--- config.mk ---
export PLATFORM = asap7
export DESIGN_NAME = gate_op_arbiter_flat
export DESIGN_NICKNAME = d
export VERILOG_FILES = /design/src/rtl/gate_op_arbiter_if.sv /design/src/rtl/gate_op_arbiter.sv /design/src/flat_wrapper.sv
export SDC_FILE = /design/constraint.sdc
export NUM_CORES = 1
export LEC_CHECK = 0
export BUFFER_PORTS_ARGS = -buffer_cell BUFx2_ASAP7_75t_R
export CORE_MARGIN = 1
export CORE_UTILIZATION = 54
export CORNER = TC
export CTS_BUF_LIST = BUFx16f_ASAP7_75t_R
export CTS_CLUSTER_SIZE = 20
export DETAILED_ROUTE_END_ITERATION = 6
export PLACE_DENSITY = 0.81
export SLEW_MARGIN = 20
export SYNTH_ARGS = -nofsm -noshare
export SYNTH_HDL_FRONTEND = slang
export SYNTH_SLANG_ARGS = --single-unit
--- constraint.sdc ---
# times in ps, capacitances in fF
create_clock -name clk -period 324 [get_ports clk]
set_clock_uncertainty 10 [all_clocks]
set_input_delay 16.2 -clock clk [delete_from_list [all_inputs] [get_ports clk]]
set_output_delay 16.2 -clock clk [all_outputs]
set_load 0.5 [all_outputs]
--- src/rtl/gate_op_arbiter_if.sv ---
`default_nettype none
// ============================================================================
// Module   : gate_op_arbiter_if
// Purpose  : Requester/result bundle between two requesters and the arbiter.
//            GATE_ARB_STATS_EN adds the cnt0/cnt1/busy statistics signals.
// Revision : 1.0 - initial release
// ============================================================================
interface gate_op_arbiter_if #(
    parameter int WIDTH = 4
);
    logic [1:0]       req;
    logic [WIDTH-1:0] a0;
    logic [WIDTH-1:0] b0;
    logic [2:0]       op0;
    logic [WIDTH-1:0] a1;
    logic [WIDTH-1:0] b1;
    logic [2:0]       op1;
    logic [1:0]       grant;
    logic [1:0]       ack;
    logic [WIDTH-1:0] res;
    logic             res_valid;
    logic             res_id;
    logic             op_err;
`ifdef GATE_ARB_STATS_EN
    logic [7:0]       cnt0;
    logic [7:0]       cnt1;
    logic             busy;
`endif

`ifdef GATE_ARB_STATS_EN
    modport master (
        output req, a0, b0, op0, a1, b1, op1,
        input  grant, ack, res, res_valid, res_id, op_err, cnt0, cnt1, busy
    );
    modport slave (
        input  req, a0, b0, op0, a1, b1, op1,
        output grant, ack, res, res_valid, res_id, op_err, cnt0, cnt1, busy
    );
`else
    modport master (
        output req, a0, b0, op0, a1, b1, op1,
        input  grant, ack, res, res_valid, res_id, op_err
    );
    modport slave (
        input  req, a0, b0, op0, a1, b1, op1,
        output grant, ack, res, res_valid, res_id, op_err
    );
`endif
endinterface
`default_nettype wire

--- src/rtl/gate_op_arbiter.sv ---
`default_nettype none
// ============================================================================
// Module   : gate_op_arbiter
// Purpose  : Round-robin sharing of one bitwise gate unit between two
//            requesters. Optional statistics via GATE_ARB_STATS_EN.
// Revision : 1.0 - initial release
// ============================================================================
module gate_op_arbiter #(
    parameter int WIDTH = 4
) (
    input  wire logic          clk,
    input  wire logic          rst,
    gate_op_arbiter_if.slave   bus
);
    localparam logic [1:0] S_IDLE = 2'd0;
    localparam logic [1:0] S_EXEC = 2'd1;
    localparam logic [1:0] S_DONE = 2'd2;

    logic [1:0]       state_q, state_d;
    logic             last_q, last_d;
    logic [WIDTH-1:0] a_q, a_d, b_q, b_d;
    logic [2:0]       op_q, op_d;
    logic             id_q, id_d;
    logic [1:0]       grant_q, grant_d;
    logic [WIDTH-1:0] res_q, res_d;
    logic             res_id_q, res_id_d;
    logic             err_q, err_d;
    logic             w_sel;
    logic [WIDTH-1:0] w_gate;
    logic             w_illegal;
    logic             w_done;

    always_comb begin
        w_gate    = '0;
        w_illegal = 1'b0;
        case (op_q)
            3'd0:    w_gate = a_q & b_q;
            3'd1:    w_gate = a_q | b_q;
            3'd2:    w_gate = ~a_q;
            3'd3:    w_gate = a_q ^ b_q;
            3'd4:    w_gate = ~(a_q & b_q);
            3'd5:    w_gate = ~(a_q | b_q);
            default: w_illegal = 1'b1;
        endcase
    end

    // On a tie the requester that was not served last wins.
    assign w_sel = (bus.req == 2'b11) ? ~last_q : bus.req[1];

    always_comb begin
        state_d  = state_q;
        last_d   = last_q;
        a_d      = a_q;
        b_d      = b_q;
        op_d     = op_q;
        id_d     = id_q;
        grant_d  = grant_q;
        res_d    = res_q;
        res_id_d = res_id_q;
        err_d    = err_q;
        case (state_q)
            S_IDLE: begin
                if (bus.req != 2'b00) begin
                    a_d     = w_sel ? bus.a1  : bus.a0;
                    b_d     = w_sel ? bus.b1  : bus.b0;
                    op_d    = w_sel ? bus.op1 : bus.op0;
                    id_d    = w_sel;
                    grant_d = w_sel ? 2'b10 : 2'b01;
                    state_d = S_EXEC;
                end
            end
            S_EXEC: begin
                res_d    = w_gate;
                err_d    = w_illegal;
                res_id_d = id_q;
                state_d  = S_DONE;
            end
            S_DONE: begin
                last_d  = res_id_q;
                grant_d = 2'b00;
                state_d = S_IDLE;
            end
            default: begin
                grant_d = 2'b00;
                state_d = S_IDLE;
            end
        endcase
    end

    always_ff @(posedge clk) begin
        if (rst) begin
            state_q  <= S_IDLE;
            last_q   <= 1'b1;
            a_q      <= '0;
            b_q      <= '0;
            op_q     <= 3'd0;
            id_q     <= 1'b0;
            grant_q  <= 2'b00;
            res_q    <= '0;
            res_id_q <= 1'b0;
            err_q    <= 1'b0;
        end else begin
            state_q  <= state_d;
            last_q   <= last_d;
            a_q      <= a_d;
            b_q      <= b_d;
            op_q     <= op_d;
            id_q     <= id_d;
            grant_q  <= grant_d;
            res_q    <= res_d;
            res_id_q <= res_id_d;
            err_q    <= err_d;
        end
    end

    assign w_done        = (state_q == S_DONE);
    assign bus.grant     = grant_q;
    assign bus.res       = res_q;
    assign bus.res_id    = res_id_q;
    assign bus.res_valid = w_done;
    assign bus.ack       = w_done ? (res_id_q ? 2'b10 : 2'b01) : 2'b00;
    assign bus.op_err    = w_done & err_q;

`ifdef GATE_ARB_STATS_EN
    logic [7:0] cnt0_q, cnt1_q;

    always_ff @(posedge clk) begin
        if (rst) begin
            cnt0_q <= 8'd0;
            cnt1_q <= 8'd0;
        end else if (w_done) begin
            if (res_id_q) cnt1_q <= cnt1_q + 8'd1;
            else          cnt0_q <= cnt0_q + 8'd1;
        end
    end

    assign bus.cnt0 = cnt0_q;
    assign bus.cnt1 = cnt1_q;
    assign bus.busy = (state_q == S_EXEC) || w_done;
`endif
endmodule
`default_nettype wire

--- src/flat_wrapper.sv ---
// flat-port wrapper written by rule: the top's interface ports become plain ports
module gate_op_arbiter_flat 
#(
    parameter int WIDTH = 4
)
  (clk, rst, bus_req, bus_a0, bus_b0, bus_op0, bus_a1, bus_b1, bus_op1, bus_grant, bus_ack, bus_res, bus_res_valid, bus_res_id, bus_op_err);
  gate_op_arbiter_if #(.WIDTH(WIDTH)) bus_i ();
  input  wire logic clk;
  input  wire logic rst;
  input wire logic [$bits(bus_i.req)-1:0] bus_req;
  input wire logic [$bits(bus_i.a0)-1:0] bus_a0;
  input wire logic [$bits(bus_i.b0)-1:0] bus_b0;
  input wire logic [$bits(bus_i.op0)-1:0] bus_op0;
  input wire logic [$bits(bus_i.a1)-1:0] bus_a1;
  input wire logic [$bits(bus_i.b1)-1:0] bus_b1;
  input wire logic [$bits(bus_i.op1)-1:0] bus_op1;
  output wire logic [$bits(bus_i.grant)-1:0] bus_grant;
  output wire logic [$bits(bus_i.ack)-1:0] bus_ack;
  output wire logic [$bits(bus_i.res)-1:0] bus_res;
  output wire logic [$bits(bus_i.res_valid)-1:0] bus_res_valid;
  output wire logic [$bits(bus_i.res_id)-1:0] bus_res_id;
  output wire logic [$bits(bus_i.op_err)-1:0] bus_op_err;
  assign bus_i.req = bus_req;
  assign bus_i.a0 = bus_a0;
  assign bus_i.b0 = bus_b0;
  assign bus_i.op0 = bus_op0;
  assign bus_i.a1 = bus_a1;
  assign bus_i.b1 = bus_b1;
  assign bus_i.op1 = bus_op1;
  assign bus_grant = bus_i.grant;
  assign bus_ack = bus_i.ack;
  assign bus_res = bus_i.res;
  assign bus_res_valid = bus_i.res_valid;
  assign bus_res_id = bus_i.res_id;
  assign bus_op_err = bus_i.op_err;
  gate_op_arbiter #(.WIDTH(WIDTH)) u_core (.clk(clk), .rst(rst), .bus(bus_i));
endmodule
==> Word level (Yosys, flattened, before mapping) <==
Cells that the tools add are included.
{ "word_totals": {"register_bits": 23, "latchBits": 0, "ramBits": 0, "rom_bits": 0, "in_bits": 26, "word_cells": 47, "mem_count": 0} }
{ "classes": {"n_addsub": 0, "mul": 0, "n_div": 0, "order_cmp": 0, "eq_ne": 9, "n_shift": 0, "n_mux": 13, "n_bitwise": 9, "reduce_logical": 6} }
{ "ops": {"columns": ["operator", "count"], "rows": [
  ["case mux 4 bit (6 select lines)", 1],
  ["inverter 4 bit", 3],
  ["two-way mux 2 bit", 5],
  ["two-way mux 4 bit", 2],
  ["case mux 2 bit (2 select lines)", 2],
  ["equality test 3 x 2 -> 1 bit, second input constant", 2],
  ["equality test 3 bit, second input constant", 2],
  ["OR reduction 6 bit", 1],
  ["AND 4 bit", 1],
  ["equality test 2 bit, second input constant", 2],
  ["bitwise OR 4 bit", 1],
  ["AND reduction 2 bit", 2],
  ["XOR 4 bit", 1],
  ["equality test 3 x 1 -> 1 bit, second input constant", 1],
  ["zero test 3 bit", 1],
  ["two-way mux 3 bit", 1],
  ["equality test 2 x 1 -> 1 bit, second input constant", 1],
  ["zero test 2 bit", 1],
  ["two-way mux 1 bit", 2],
  ["!= test 2 x 1 -> 1 bit, second input constant", 1],
  ["inverter 1 bit", 2],
  ["nonzero test 2 bit", 1],
  ["AND 1 bit", 1]
]} }

==> Longest topological paths before layout <==
Gate-level depths: netlist (run 1).
{ "logic_depth": {"word_depth": 5, "depth_mapped": 6, "depth_no_buf": 5} }

==> Worst setup path before layout (run 1) <==
Ideal clock, no wire load.
{ "synth_timing": {"kind": "register -> register", "start": "register u_core.op_q[2]", "end": "register u_core.res_q[2], in the netlist u_core.bus.res[2]", "setup_time_ps": 6.8, "t_arrival_ps": 216.9, "required_time_ps": 307.2, "setup_slack_ps": 90.3, "path_stages_with_launch": 6, "path_buffers": 0, "path_cell_list": "DFFHQNx1 > INVx3 > OA211x2 > OA21x2 > OR5x1 > OA211x2"} }
{ "synth_between": {"elab_chain_len": 2, "elab_cells_between_ends": 7} }
{ "synth_rtl": {"columns": ["element", "line_no", "text"], "rows": [
  ["start, declared", "gate_op_arbiter.sv:22", "logic [2:0] op_q, op_d;"],
  ["start signal, assigned", "gate_op_arbiter.sv:107", "op_q <= op_d;"],
  ["equality test 3 bit (tied with other cells)", "gate_op_arbiter.sv:36", "case (op_q)"],
  ["case mux 4 bit (6 select lines) (*)", "gate_op_arbiter.sv:36", null],
  ["end signal, assigned", "gate_op_arbiter.sv:110", "res_q <= res_d;"],
  ["end, declared", "gate_op_arbiter.sv:25", "logic [WIDTH-1:0] res_q, res_d;"]
]} }
Mark *: on every way between the ends. The rest lies on a longest branch, timed or not.
A chain may end at the register's enable or synchronous reset.

==> Final worst setup path (run 1) <==
{ "layout_timing": {"start": "register u_core.op_q[1]", "end": "register u_core.res_q[2], in the netlist u_core.bus.res[2]"} }
The elaborated chain is that of the path after synthesis.

==> results.md, run 1 <==
- Worst slew pin tran: 98.4 ps
- CP Launch Type: register
- Post-route cell area: 25.2 um2
- Clock power share: 0.351
- Hold_buf cts: 1
- Async set or reset register ratio after synthesis: 0
- Setup TNS: 0 ps
- DRC viols: 0
- Average size of a mapped cell: 0.115 um2
- Outcome: completed
- Worst r2r src: u_core.op_q[1]
- First-pass GRT wire length: 666 um
- Hold WC Path Type: in2reg
- Netlist cell types: 23
- Highest net fanout along the worst path: 7
- Vias: 1,663
- H-tree depth: 1
- TritonCTS Buffers: 3
- Mapped Cells: 180
- WHS Path Cells: 3
- Area of the multi-input gates: 12.1 um2
- Count of final setup violators: 0
- CTS sink count: 23
- Share of the synthesized area in the top cell type: 0.324
- Net count, final: 241
- Most common cell in the synthesized netlist: DFFHQNx1
- Die H: 8.19 um
- Sequential share of the synthesized area: 0.324
- CTS Root Cell: BUFx16f
- Clk buf depth: 2
- Power Density: 10,800 nW/um2
- Period utilization: 0.738
- Worst EP arrival: 261 ps
- Leakage: 22.0 nW
- Worst min-delay path startpoint: rst
- Initial core utilization: 0.565
- Tot GR Track Use: 0.0761
- Relative slew margins: 0.693
- Predominant post-synthesis flop cell: DFFHQNx1
- Worst Path Class, Setup: reg2reg
- Slowest stage cell, crit path: DFFHQNx1
- Buffers & Inverters on Critical Path: 1
- Cts repair resizes: 0
- Unrepaired setup endpoints after global routing: no
- DP HPWL: 326 um
- Switching share of total power: 0.268
- Commonest cells post-synth: DFFHQNx1 (23), AND2x2 (22), INVx1 (21)
- Max-cap viol count: 0
- #FFs+latches synth: 23
- Internal power: 199 uW
- Area leader, netlist: DFFHQNx1
- Fin. Hold Viols: 0
- Max Clk Rate: 4180 MHz
- Syn Nets: 206
- Seq. cell area: 6.71 um2
- Total routed wirelength: 397 um
- Vias in the first global route: 1,601
- Layout cell share with drive strength beyond 1: 0.444
- ANT nets after route: 0
- Cells on worst reg2reg path: 5
- Largest net degree at the start of global routing: 18
- ANT cells: 0
- Post-DR wirelength/cell: 1.54 um
- Power, Total: 271 uW
- Clock latency on the worst-skew pair: 36 ps
- Synth area leaders: DFFHQNx1 (32%), AND2x2 (9.3%), OA211x2 (9.0%), OR3x1 (8.0%), AND3x1 (4.7%)
- RD Place Congestion: 0.511
- Netlist Area Pre-Place: 20.7 um2
- Fillers: 190
- Worst VDD drop: 0.00423 V
- IO Pins: 37
- Die area: 67.0 um2
- Syn. warnings: 1
- WP data required: 345 ps
- Worst setup EP type: register
- Logic pwr share: 0.255
- Clk slew on worst S/H paths: 11 ps
- CP max stage delay: 68 ps
- Cells along the critical path: INVx2, OR3x1, AOI21x1, OR5x1, OA211x2
- Critical path startpoint: u_core.op_q[1]
- Drt pass-1 iters: 3
- CTS tree: done
- Cell family with most CP delay: simple AND/OR/NAND/NOR gates
- Site Rows: 22
- Fin. max-slew vios: 0
- Minimum clock period: 239 ps
- Vias per cell: 6.45
- Core Area: 36.6 um2
- I/O Buffers: 36
- Cell Area, Placed: 24.1 um2
- Die width: 8.19 um
- Stages on worst setup path: 5
- Switch Pwr: 72.6 uW
- Flop pwr share: 0.394
- Setup bufs post-CTS: 0
- Grt total ovfl: 0
- Iter 0 DRT Violations: 47
- Area Growth Syn to Fin: 21.9%
-- path summary, 6_finish.rpt --
check,end,slack (ps)
max,u_core.bus.res[2],85
min,u_core.bus.grant[1],11
min reg2reg,u_core.bus.res[0],50
max reg2reg,u_core.bus.res[2],85
-- routing by layer --
| metal | GRT usage | vias to the layer above | routed length [um] |
|---|---|---|---|
| M1 | - | 689 | - |
| M2 | 0.160 | 863 | 150 |
| M3 | 0.157 | 93 | 193 |
| M4 | 0.0270 | 18 | 40 |
| M5 | 0.0277 | 0 | 12 |
| M6 | 0 | 0 | 0 |
| M7 | 0 | - | 0 |
-- registers in the layout, indices dropped and copies added, names as in the netlist --
| signal | flops |
|---|---|
| u_core.a_q | 4 |
| u_core.b_q | 4 |
| u_core.bus.grant | 2 |
| u_core.bus.res | 4 |
| u_core.bus.res_id | 1 |
| u_core.err_q | 1 |
| u_core.id_q | 1 |
| u_core.last_q | 1 |
| u_core.op_q | 3 |
| u_core.state_q | 2 |
-- layout by cell type, fill, tap and decap left out, types with 8 or more instances in the layout --
cell / count
AND2x2: 22
AND3x1: 11
AO21x1: 8
BUFx2: 37
DFFHQNx1: 23
INVx1: 22
NAND2x1: 10
OA211x2: 16
OA21x2: 9
OR3x1: 19
-- tightest hold or removal path, delay by kind of cell --
kind | cells | cell delay (ps)
AO/OA/AOI/OAI | 1 | 12
buffers and inverters | 2 | 40
-- power by group through the flow --
stage               clock network [mW]  registers [mW]  logic [mW]
finish                          0.0952           0.107      0.0693
CTS                             0.0962           0.107      0.0692
detailed placement                   0           0.109      0.0688
global route                    0.0977           0.107      0.0725
floorplan                            0           0.106      0.0583
global placement                     0           0.109      0.0678
-- area by class of cell --
| type | instances | share of cell area |
|---|---|---|
| Tap cell | 44 | 0.0509 |
| Timing Repair Buffer | 41 | 0.121 |
| Inverter | 23 | 0.0417 |
| Multi-Input combinational cell | 123 | 0.480 |
| Sequential cell | 23 | 0.266 |
| Clock inverter | 1 | 0.00174 |
| Clock buffer | 3 | 0.0382 |
-- cells by family after synthesis --
family	count (synthesis)	share of synthesized area
AND/OR/NAND/NOR	76	0.330
AO/OA/AOI/OAI	46	0.248
buffers and inverters	34	0.0903
flip-flops	23	0.324
XOR/XNOR	1	0.00776
-- per-stage QoR --
step | setup slack [ps] | hold slack [ps] | utilization | instances
after floorplan | 90.3 | 29.5 | - | 180
after global routing | 79.7 | 13.0 | 0.689 | 258
after global placement | 90.7 | 34.3 | 0.659 | 253
after CTS | 86.8 | 10.7 | 0.689 | 258
after detailed placement | 87.5 | 35.3 | 0.659 | 253
final | 84.9 | 10.7 | 0.689 | 258
Power figures use the tool's default switching activity.
==> run 2: changes to the inputs <==
Clock period 324 ps to 240 ps, I/O delays scaled along.
==> run 2 against run 1 <==
Effect of this change: critical path depth unchanged; register-to-register slack worse by 80 ps; routed wire length grew 5.8%; first-iteration DRC count rose by 60%; non-clock buffer count grew 5; maximum frequency increased by 1.5%; critical path type unchanged; highest routed layer unchanged; largest cell class unchanged; die area is the same.
==> results.md, run 2 (synthesis gave the netlist of run 1 again) <==
- Outcome: completed (unchanged)
- Commonest non-fill, non-tap cell in the layout: BUFx2 (unchanged)
- Die width: 8.19 um (unchanged)
- Iter 0 DRT Violations: 75 (was 47)
- Most frequent cells in the layout: BUFx2 (37), DFFHQNx1 (23), AND2x2 (22), INVx1 (21), OR3x1 (19) (was BUFx2 (37), DFFHQNx1 (23), INVx1 (22), AND2x2 (22), OR3x1 (19))
- RD Place Congestion: 0.503 (was 0.511)
- Vias in the first global route: 1,635 (was 1,601)
- I/O Buffers: 36 (unchanged)
- TritonCTS Buffers: 3 (unchanged)
- Initial core utilization: 0.565 (unchanged)
- Setup bufs post-CTS: 0 (unchanged)
- Hold WC Path Type: in2reg (unchanged)
- CP Launch Type: register (unchanged)
- IO Pins: 37 (unchanged)
- Clock latency on the worst-skew pair: 37 ps (was 36 ps)
- Switching share of total power: 0.270 (was 0.268)
- Net count, final: 246 (was 241)
- CP max stage delay: 60 ps (was 68 ps)
- H-tree depth: 1 (unchanged)
- Max Clk Rate: 4250 MHz (was 4180 MHz)
- Die area: 67.0 um2 (unchanged)
- DP HPWL: 329 um (was 326 um)
- Fin. max-slew vios: 0 (unchanged)
- Layout cell share with drive strength beyond 1: 0.461 (was 0.444)
- Fin. Hold Viols: 0 (unchanged)
- Relative slew margins: 0.692 (was 0.693)
- Core Area: 36.6 um2 (unchanged)
- Drt pass-1 iters: 4 (was 3)
- Clock power share: 0.349 (was 0.351)
- Slowest stage cell, crit path: DFFHQNx1 (unchanged)
- Grt total ovfl: 0 (unchanged)
- Power Density: 14,500 nW/um2 (was 10,800 nW/um2)
- Worst VDD drop: 0.00603 V (was 0.00423 V)
- Crit path top cell by count: OA211x2
- Logic pwr share: 0.268 (was 0.255)
- Leakage: 22.7 nW (was 22.0 nW)
- First-pass GRT wire length: 687 um (was 666 um)
- DRC viols: 0 (unchanged)
- M4 wire length: 40 um (unchanged)
- Post-route cell area: 25.6 um2 (was 25.2 um2)
- Total routed wirelength: 420 um (was 397 um)
- Cells along the critical path: INVx3, OA211x2, OA21x2, OR5x1, OA211x2 (was INVx2, OR3x1, AOI21x1, OR5x1, OA211x2)
- Cts repair resizes: 0 (unchanged)
- Tot GR Track Use: 0.0798 (was 0.0761)
- Site Rows: 22 (unchanged)
- Minimum clock period: 236 ps (was 239 ps)
- Worst Path Class, Setup: reg2reg (unchanged)
- Setup TNS: 0 ps (unchanged)
- CTS tree: done (unchanged)
- Worst setup EP type: register (unchanged)
- M3 wire len: 210 um (was 193 um)
- Internal power: 271 uW (was 199 uW)
- Highest net fanout along the worst path: 7 (unchanged)
- Vias per cell: 6.37 (was 6.45)
- Area Growth Syn to Fin: 24.1% (was 21.9%)
- Unrepaired setup endpoints after global routing: no (unchanged)
- Count of final setup violators: 0 (unchanged)
- Flop pwr share: 0.383 (was 0.394)
- Clk slew on worst S/H paths: 11 ps (about the same)
- Switch Pwr: 100 uW (was 72.6 uW)
- Worst slew pin tran: 98.6 ps (was 98.4 ps)
- Vias: 1,674 (was 1,663)
- Power, Total: 372 uW (was 271 uW)
- Die H: 8.19 um (unchanged)
- WL M2: 154 um (was 150 um)
- WP data required: 261 ps (was 345 ps)
- Cell Area, Placed: 24.6 um2 (was 24.1 um2)
- ANT nets after route: 0 (unchanged)
- Worst EP arrival: 256 ps (was 261 ps)
- CTS Root Cell: BUFx16f (unchanged)
- Post-DR wirelength/cell: 1.60 um (was 1.54 um)
- Max-cap viol count: 0 (unchanged)
- Clk buf depth: 2 (unchanged)
- Period utilization: 0.981 (was 0.738)
- Largest net degree at the start of global routing: 18 (unchanged)
- CTS sink count: 23 (unchanged)
- ANT cells: 0 (unchanged)
-- run 2: changes by cell type in the layout (fill, tap and decap cells not counted) --
cell	delta
BUFx3	+5
INVx1	-1
INVx2	+1
-- run 2: power by group through the flow --
| stage | clock, mW | sequential (mW) | combinational (mW) |
|---|---|---|---|
| 2_1_floorplan | 0 | 0.143 | 0.0787 |
| 3_3_place_gp | 0 | 0.144 | 0.0969 |
| 3_5_place_dp | 0 | 0.145 | 0.0984 |
| 4_1_cts | 0.131 | 0.142 | 0.0994 |
| 5_1_grt | 0.134 | 0.143 | 0.104 |
| 6_report | 0.130 | 0.142 | 0.0997 |
-- run 2: per-layer routing --
metal	share of wire	track usage	vias up
M3	0.50	0.165	89
M1	-	-	699
M2	0.37	0.164	868
M5	0.036	0.0303	0
M7	0	0	-
M4	0.095	0.0319	18
M6	0	0	0
-- run 2: area by class of cell --
type,instances,area [um2]
inverter,23,1.05
timing repair buffer,46,3.48
multi-input combinational,123,12.1
tap,44,1.28
sequential,23,6.71
fill,181,10.9
clock buffer,3,0.962
clock inverter,1,0.0583
-- run 2: critical path: cells and delay by family, from the launching register on --
kind,cells,cell delay (ps)
AOI/OAI and AO/OA,3,97
DFF,1,60
and+or+nand+nor,1,46
buffers and inverters,1,16
-- run 2: worst paths after layout --
| kind | startpoint | end | slack, ps | cells after the start |
|---|---|---|---|---|
| setup reg to reg | u_core.op_q[2] | u_core.bus.res[2] | 4 | 5 |
| hold / removal | rst | u_core.bus.grant[1] | 5 | 3 |
| hold reg to reg | u_core.bus.res[1] | u_core.bus.res[1] | 49 | 1 |
| setup / recovery | u_core.op_q[2] | u_core.bus.res[2] | 4 | 5 |
-- run 2: per-stage QoR --
stage | std cells | utilization | setup WS (ps) | hold WS, ps
6_report | 263 | 0.701 | 4.47 | 5.48
5_1_grt | 263 | 0.701 | 1.27 | 8.00
4_1_cts | 263 | 0.701 | 7.03 | 6.22
3_5_place_dp | 258 | 0.671 | 12.0 | 31.5
3_3_place_gp | 258 | 0.671 | 13.8 | 30.2
2_1_floorplan | 180 | - | 6.33 | 25.3
-- run 2: what timing repair did --
item | CTS | global route
hold buffers | 1 | 0
hold endpoints to repair | 6 | 0
setup endpoints to repair | 0 | 0
==> run 3: changes to the inputs <==
Settings changed: CTS_BUF_LIST BUFx16f_ASAP7_75t_R to unset, CTS_CLUSTER_SIZE 20 to unset.
==> run 3 against run 2 <==
Effect of this change: sequential power about the same; non-clock buffer count increased by 6; cell count rose by 2.3%; critical endpoint unchanged; largest power group unchanged.
==> results.md, run 3 (synthesis gave the netlist of run 1 again) <==
- Layout cell share with drive strength beyond 1: 0.480 (was 0.461)
- Fin. max-slew vios: 0 (unchanged)
- Worst slew pin tran: 99.2 ps (was 98.6 ps)
- Iter 0 DRT Violations: 63 (was 75)
- Place WS: 12.0 ps (unchanged)
- Minimum clock period: 233 ps (was 236 ps)
- RD Place Congestion: 0.503 (unchanged)
- Relative slew margins: 0.690 (was 0.692)
- Cells along the critical path: BUFx3, AND3x1, OA21x2, OR5x1, OA211x2 (was INVx3, OA211x2, OA21x2, OR5x1, OA211x2)
- TritonCTS Buffers: 3 (unchanged)
- Worst min-delay path startpoint: rst (unchanged)
- Worst Slack Setup Final: 6.98 ps (was 4.47 ps)
- Total routed wirelength: 406 um (was 420 um)
- Most frequent cells in the layout: BUFx2 (45), DFFHQNx1 (23), AND2x2 (22), INVx1 (20), OR3x1 (19) (was BUFx2 (37), DFFHQNx1 (23), AND2x2 (22), INVx1 (21), OR3x1 (19))
- Slowest stage cell, crit path: DFFHQNx1 (unchanged)
- Clk buf depth: 2 (unchanged)
- DP HPWL: 329 um (unchanged)
- Core Area: 36.6 um2 (unchanged)
- Max-cap viol count: 0 (unchanged)
- WHS Path Cells: 4 (was 3)
- Worst Path Class, Setup: reg2reg (unchanged)
- Site Rows: 22 (unchanged)
- Worst r2r src: u_core.op_q[2] (unchanged)
- R2R Path End: u_core.bus.res[2] (unchanged)
- Grt total ovfl: 0 (unchanged)
- Net count, final: 252 (was 246)
- Cells on worst reg2reg path: 5 (unchanged)
- CTS sink count: 23 (unchanged)
- I/O Buffers: 36 (unchanged)
- Worst setup EP type: register (unchanged)
- Hold WC Path Type: in2reg (unchanged)
- Clk slew on worst S/H paths: 40 ps (was 11 ps)
- ANT cells: 0 (unchanged)
- Clock latency on the worst-skew pair: 50 ps (was 37 ps)
- IO Pins: 37 (unchanged)
- Fin. Hold Viols: 0 (unchanged)
- Commonest non-fill, non-tap cell in the layout: BUFx2 (unchanged)
- Die width: 8.19 um (unchanged)
- Die H: 8.19 um (unchanged)
- Tot GR Track Use: 0.0777 (was 0.0798)
- R2R Setup Slk: 7 ps (was 4 ps)
- Highest net fanout along the worst path: 12 (was 7)
- WP data required: 280 ps (was 261 ps)
- CP Launch Type: register (unchanged)
- Power Density: 12,000 nW/um2 (was 14,500 nW/um2)
- CP max stage delay: 67 ps (was 60 ps)
- Outcome: completed (unchanged)
- Die area: 67.0 um2 (unchanged)
- Max Clk Rate: 4290 MHz (was 4250 MHz)
- Area Growth Syn to Fin: 23.4% (was 24.1%)
- Vias: 1,682 (was 1,674)
- Unrepaired setup endpoints after global routing: no (unchanged)
- Post-DR wirelength/cell: 1.51 um (was 1.60 um)
- Vias per cell: 6.25 (was 6.37)
- ANT nets after route: 0 (unchanged)
- Worst Hold Path EP: u_core.err_q (was u_core.bus.grant[1])
- Leakage: 22.3 nW (was 22.7 nW)
- Setup TNS: 0 ps (unchanged)
- CTS tree: done (unchanged)
- Largest net degree at the start of global routing: 18 (unchanged)
- Vias in the first global route: 1,658 (was 1,635)
- First-pass GRT wire length: 678 um (was 687 um)
- Worst VDD drop: 0.00425 V (was 0.00603 V)
- H-tree depth: 1 (unchanged)
- Drt pass-1 iters: 2 (was 4)
- Worst EP arrival: 273 ps (was 256 ps)
- Count of final setup violators: 0 (unchanged)
- Period utilization: 0.971 (was 0.981)
- Initial core utilization: 0.565 (unchanged)
- DRC viols: 0 (unchanged)
- CTS Root Cell: BUFx2 (was BUFx16f)
-- run 3: critical path: cells and delay by family, from the launching register on --
kind | cells | cell delay, ps
compound gates | 2 | 55
buf+inv | 1 | 36
flops | 1 | 67
simple gates | 2 | 66
-- run 3: stage by stage --
stage / util / instances / hold slack (ps) / instance area (um2) / power (mW)
2_1_floorplan: - / 180 / 25.3 / 20.7 / 0.222
3_3_place_gp: 0.671 / 258 / 30.2 / 24.6 / 0.241
3_5_place_dp: 0.671 / 258 / 31.5 / 24.6 / 0.243
4_1_cts: 0.697 / 269 / 4.47 / 25.5 / 0.306
5_1_grt: 0.698 / 269 / 5.77 / 25.5 / 0.314
6_report: 0.698 / 269 / 4.90 / 25.5 / 0.306
-- run 3: worst max path at each step --
| stage | startpoint | end | slack, ps | cells past startpoint |
|---|---|---|---|---|
| 3_5_place_dp | u_core.op_q[2] | u_core.bus.res[2] | 12 | 5 |
| 4_1_cts | u_core.state_q[1] | bus_op_err | 2 | 5 |
| 5_1_grt | u_core.state_q[1] | bus_op_err | 1 | 5 |
| 3_3_place_gp | u_core.op_q[2] | u_core.bus.res[2] | 14 | 5 |
| 2_1_floorplan | u_core.op_q[2] | u_core.bus.res[2] | 6 | 5 |
| 6_report | u_core.op_q[2] | u_core.bus.res[2] | 7 | 5 |
-- run 3: timing repair --
action,in CTS,in global routing
endpoints found under the hold margin,8,0
setup endpoints to repair,4,3
pin swaps,0,1
hold buffers,6,0
gates resized for setup,0,1
setup buffers,1,0
-- run 3: power breakdown --
group | leakage (nW) | internal [mW] | switching [mW]
clock network | 0.512 | 0.0304 | 0.0347
logic | 16.6 | 0.0549 | 0.0467
registers | 5.18 | 0.128 | 0.0114
total | 22.3 | 0.213 | 0.0928
-- run 3: final cells by class --
class,count,area [um2]
timing repair buffer,52,3.94
fill,187,11.1
clock buffer,4,0.423
inverter,23,1.06
sequential,23,6.71
multi-input combinational,123,12.1
tap,44,1.28
-- run 3: routing by layer --
layer	routed length, um	track usage	vias to the layer above
M5	14	0.0284	0
M1	-	-	711
M6	0	0	0
M4	47	0.0313	19
M7	0	0	-
M3	197	0.159	99
M2	146	0.162	853
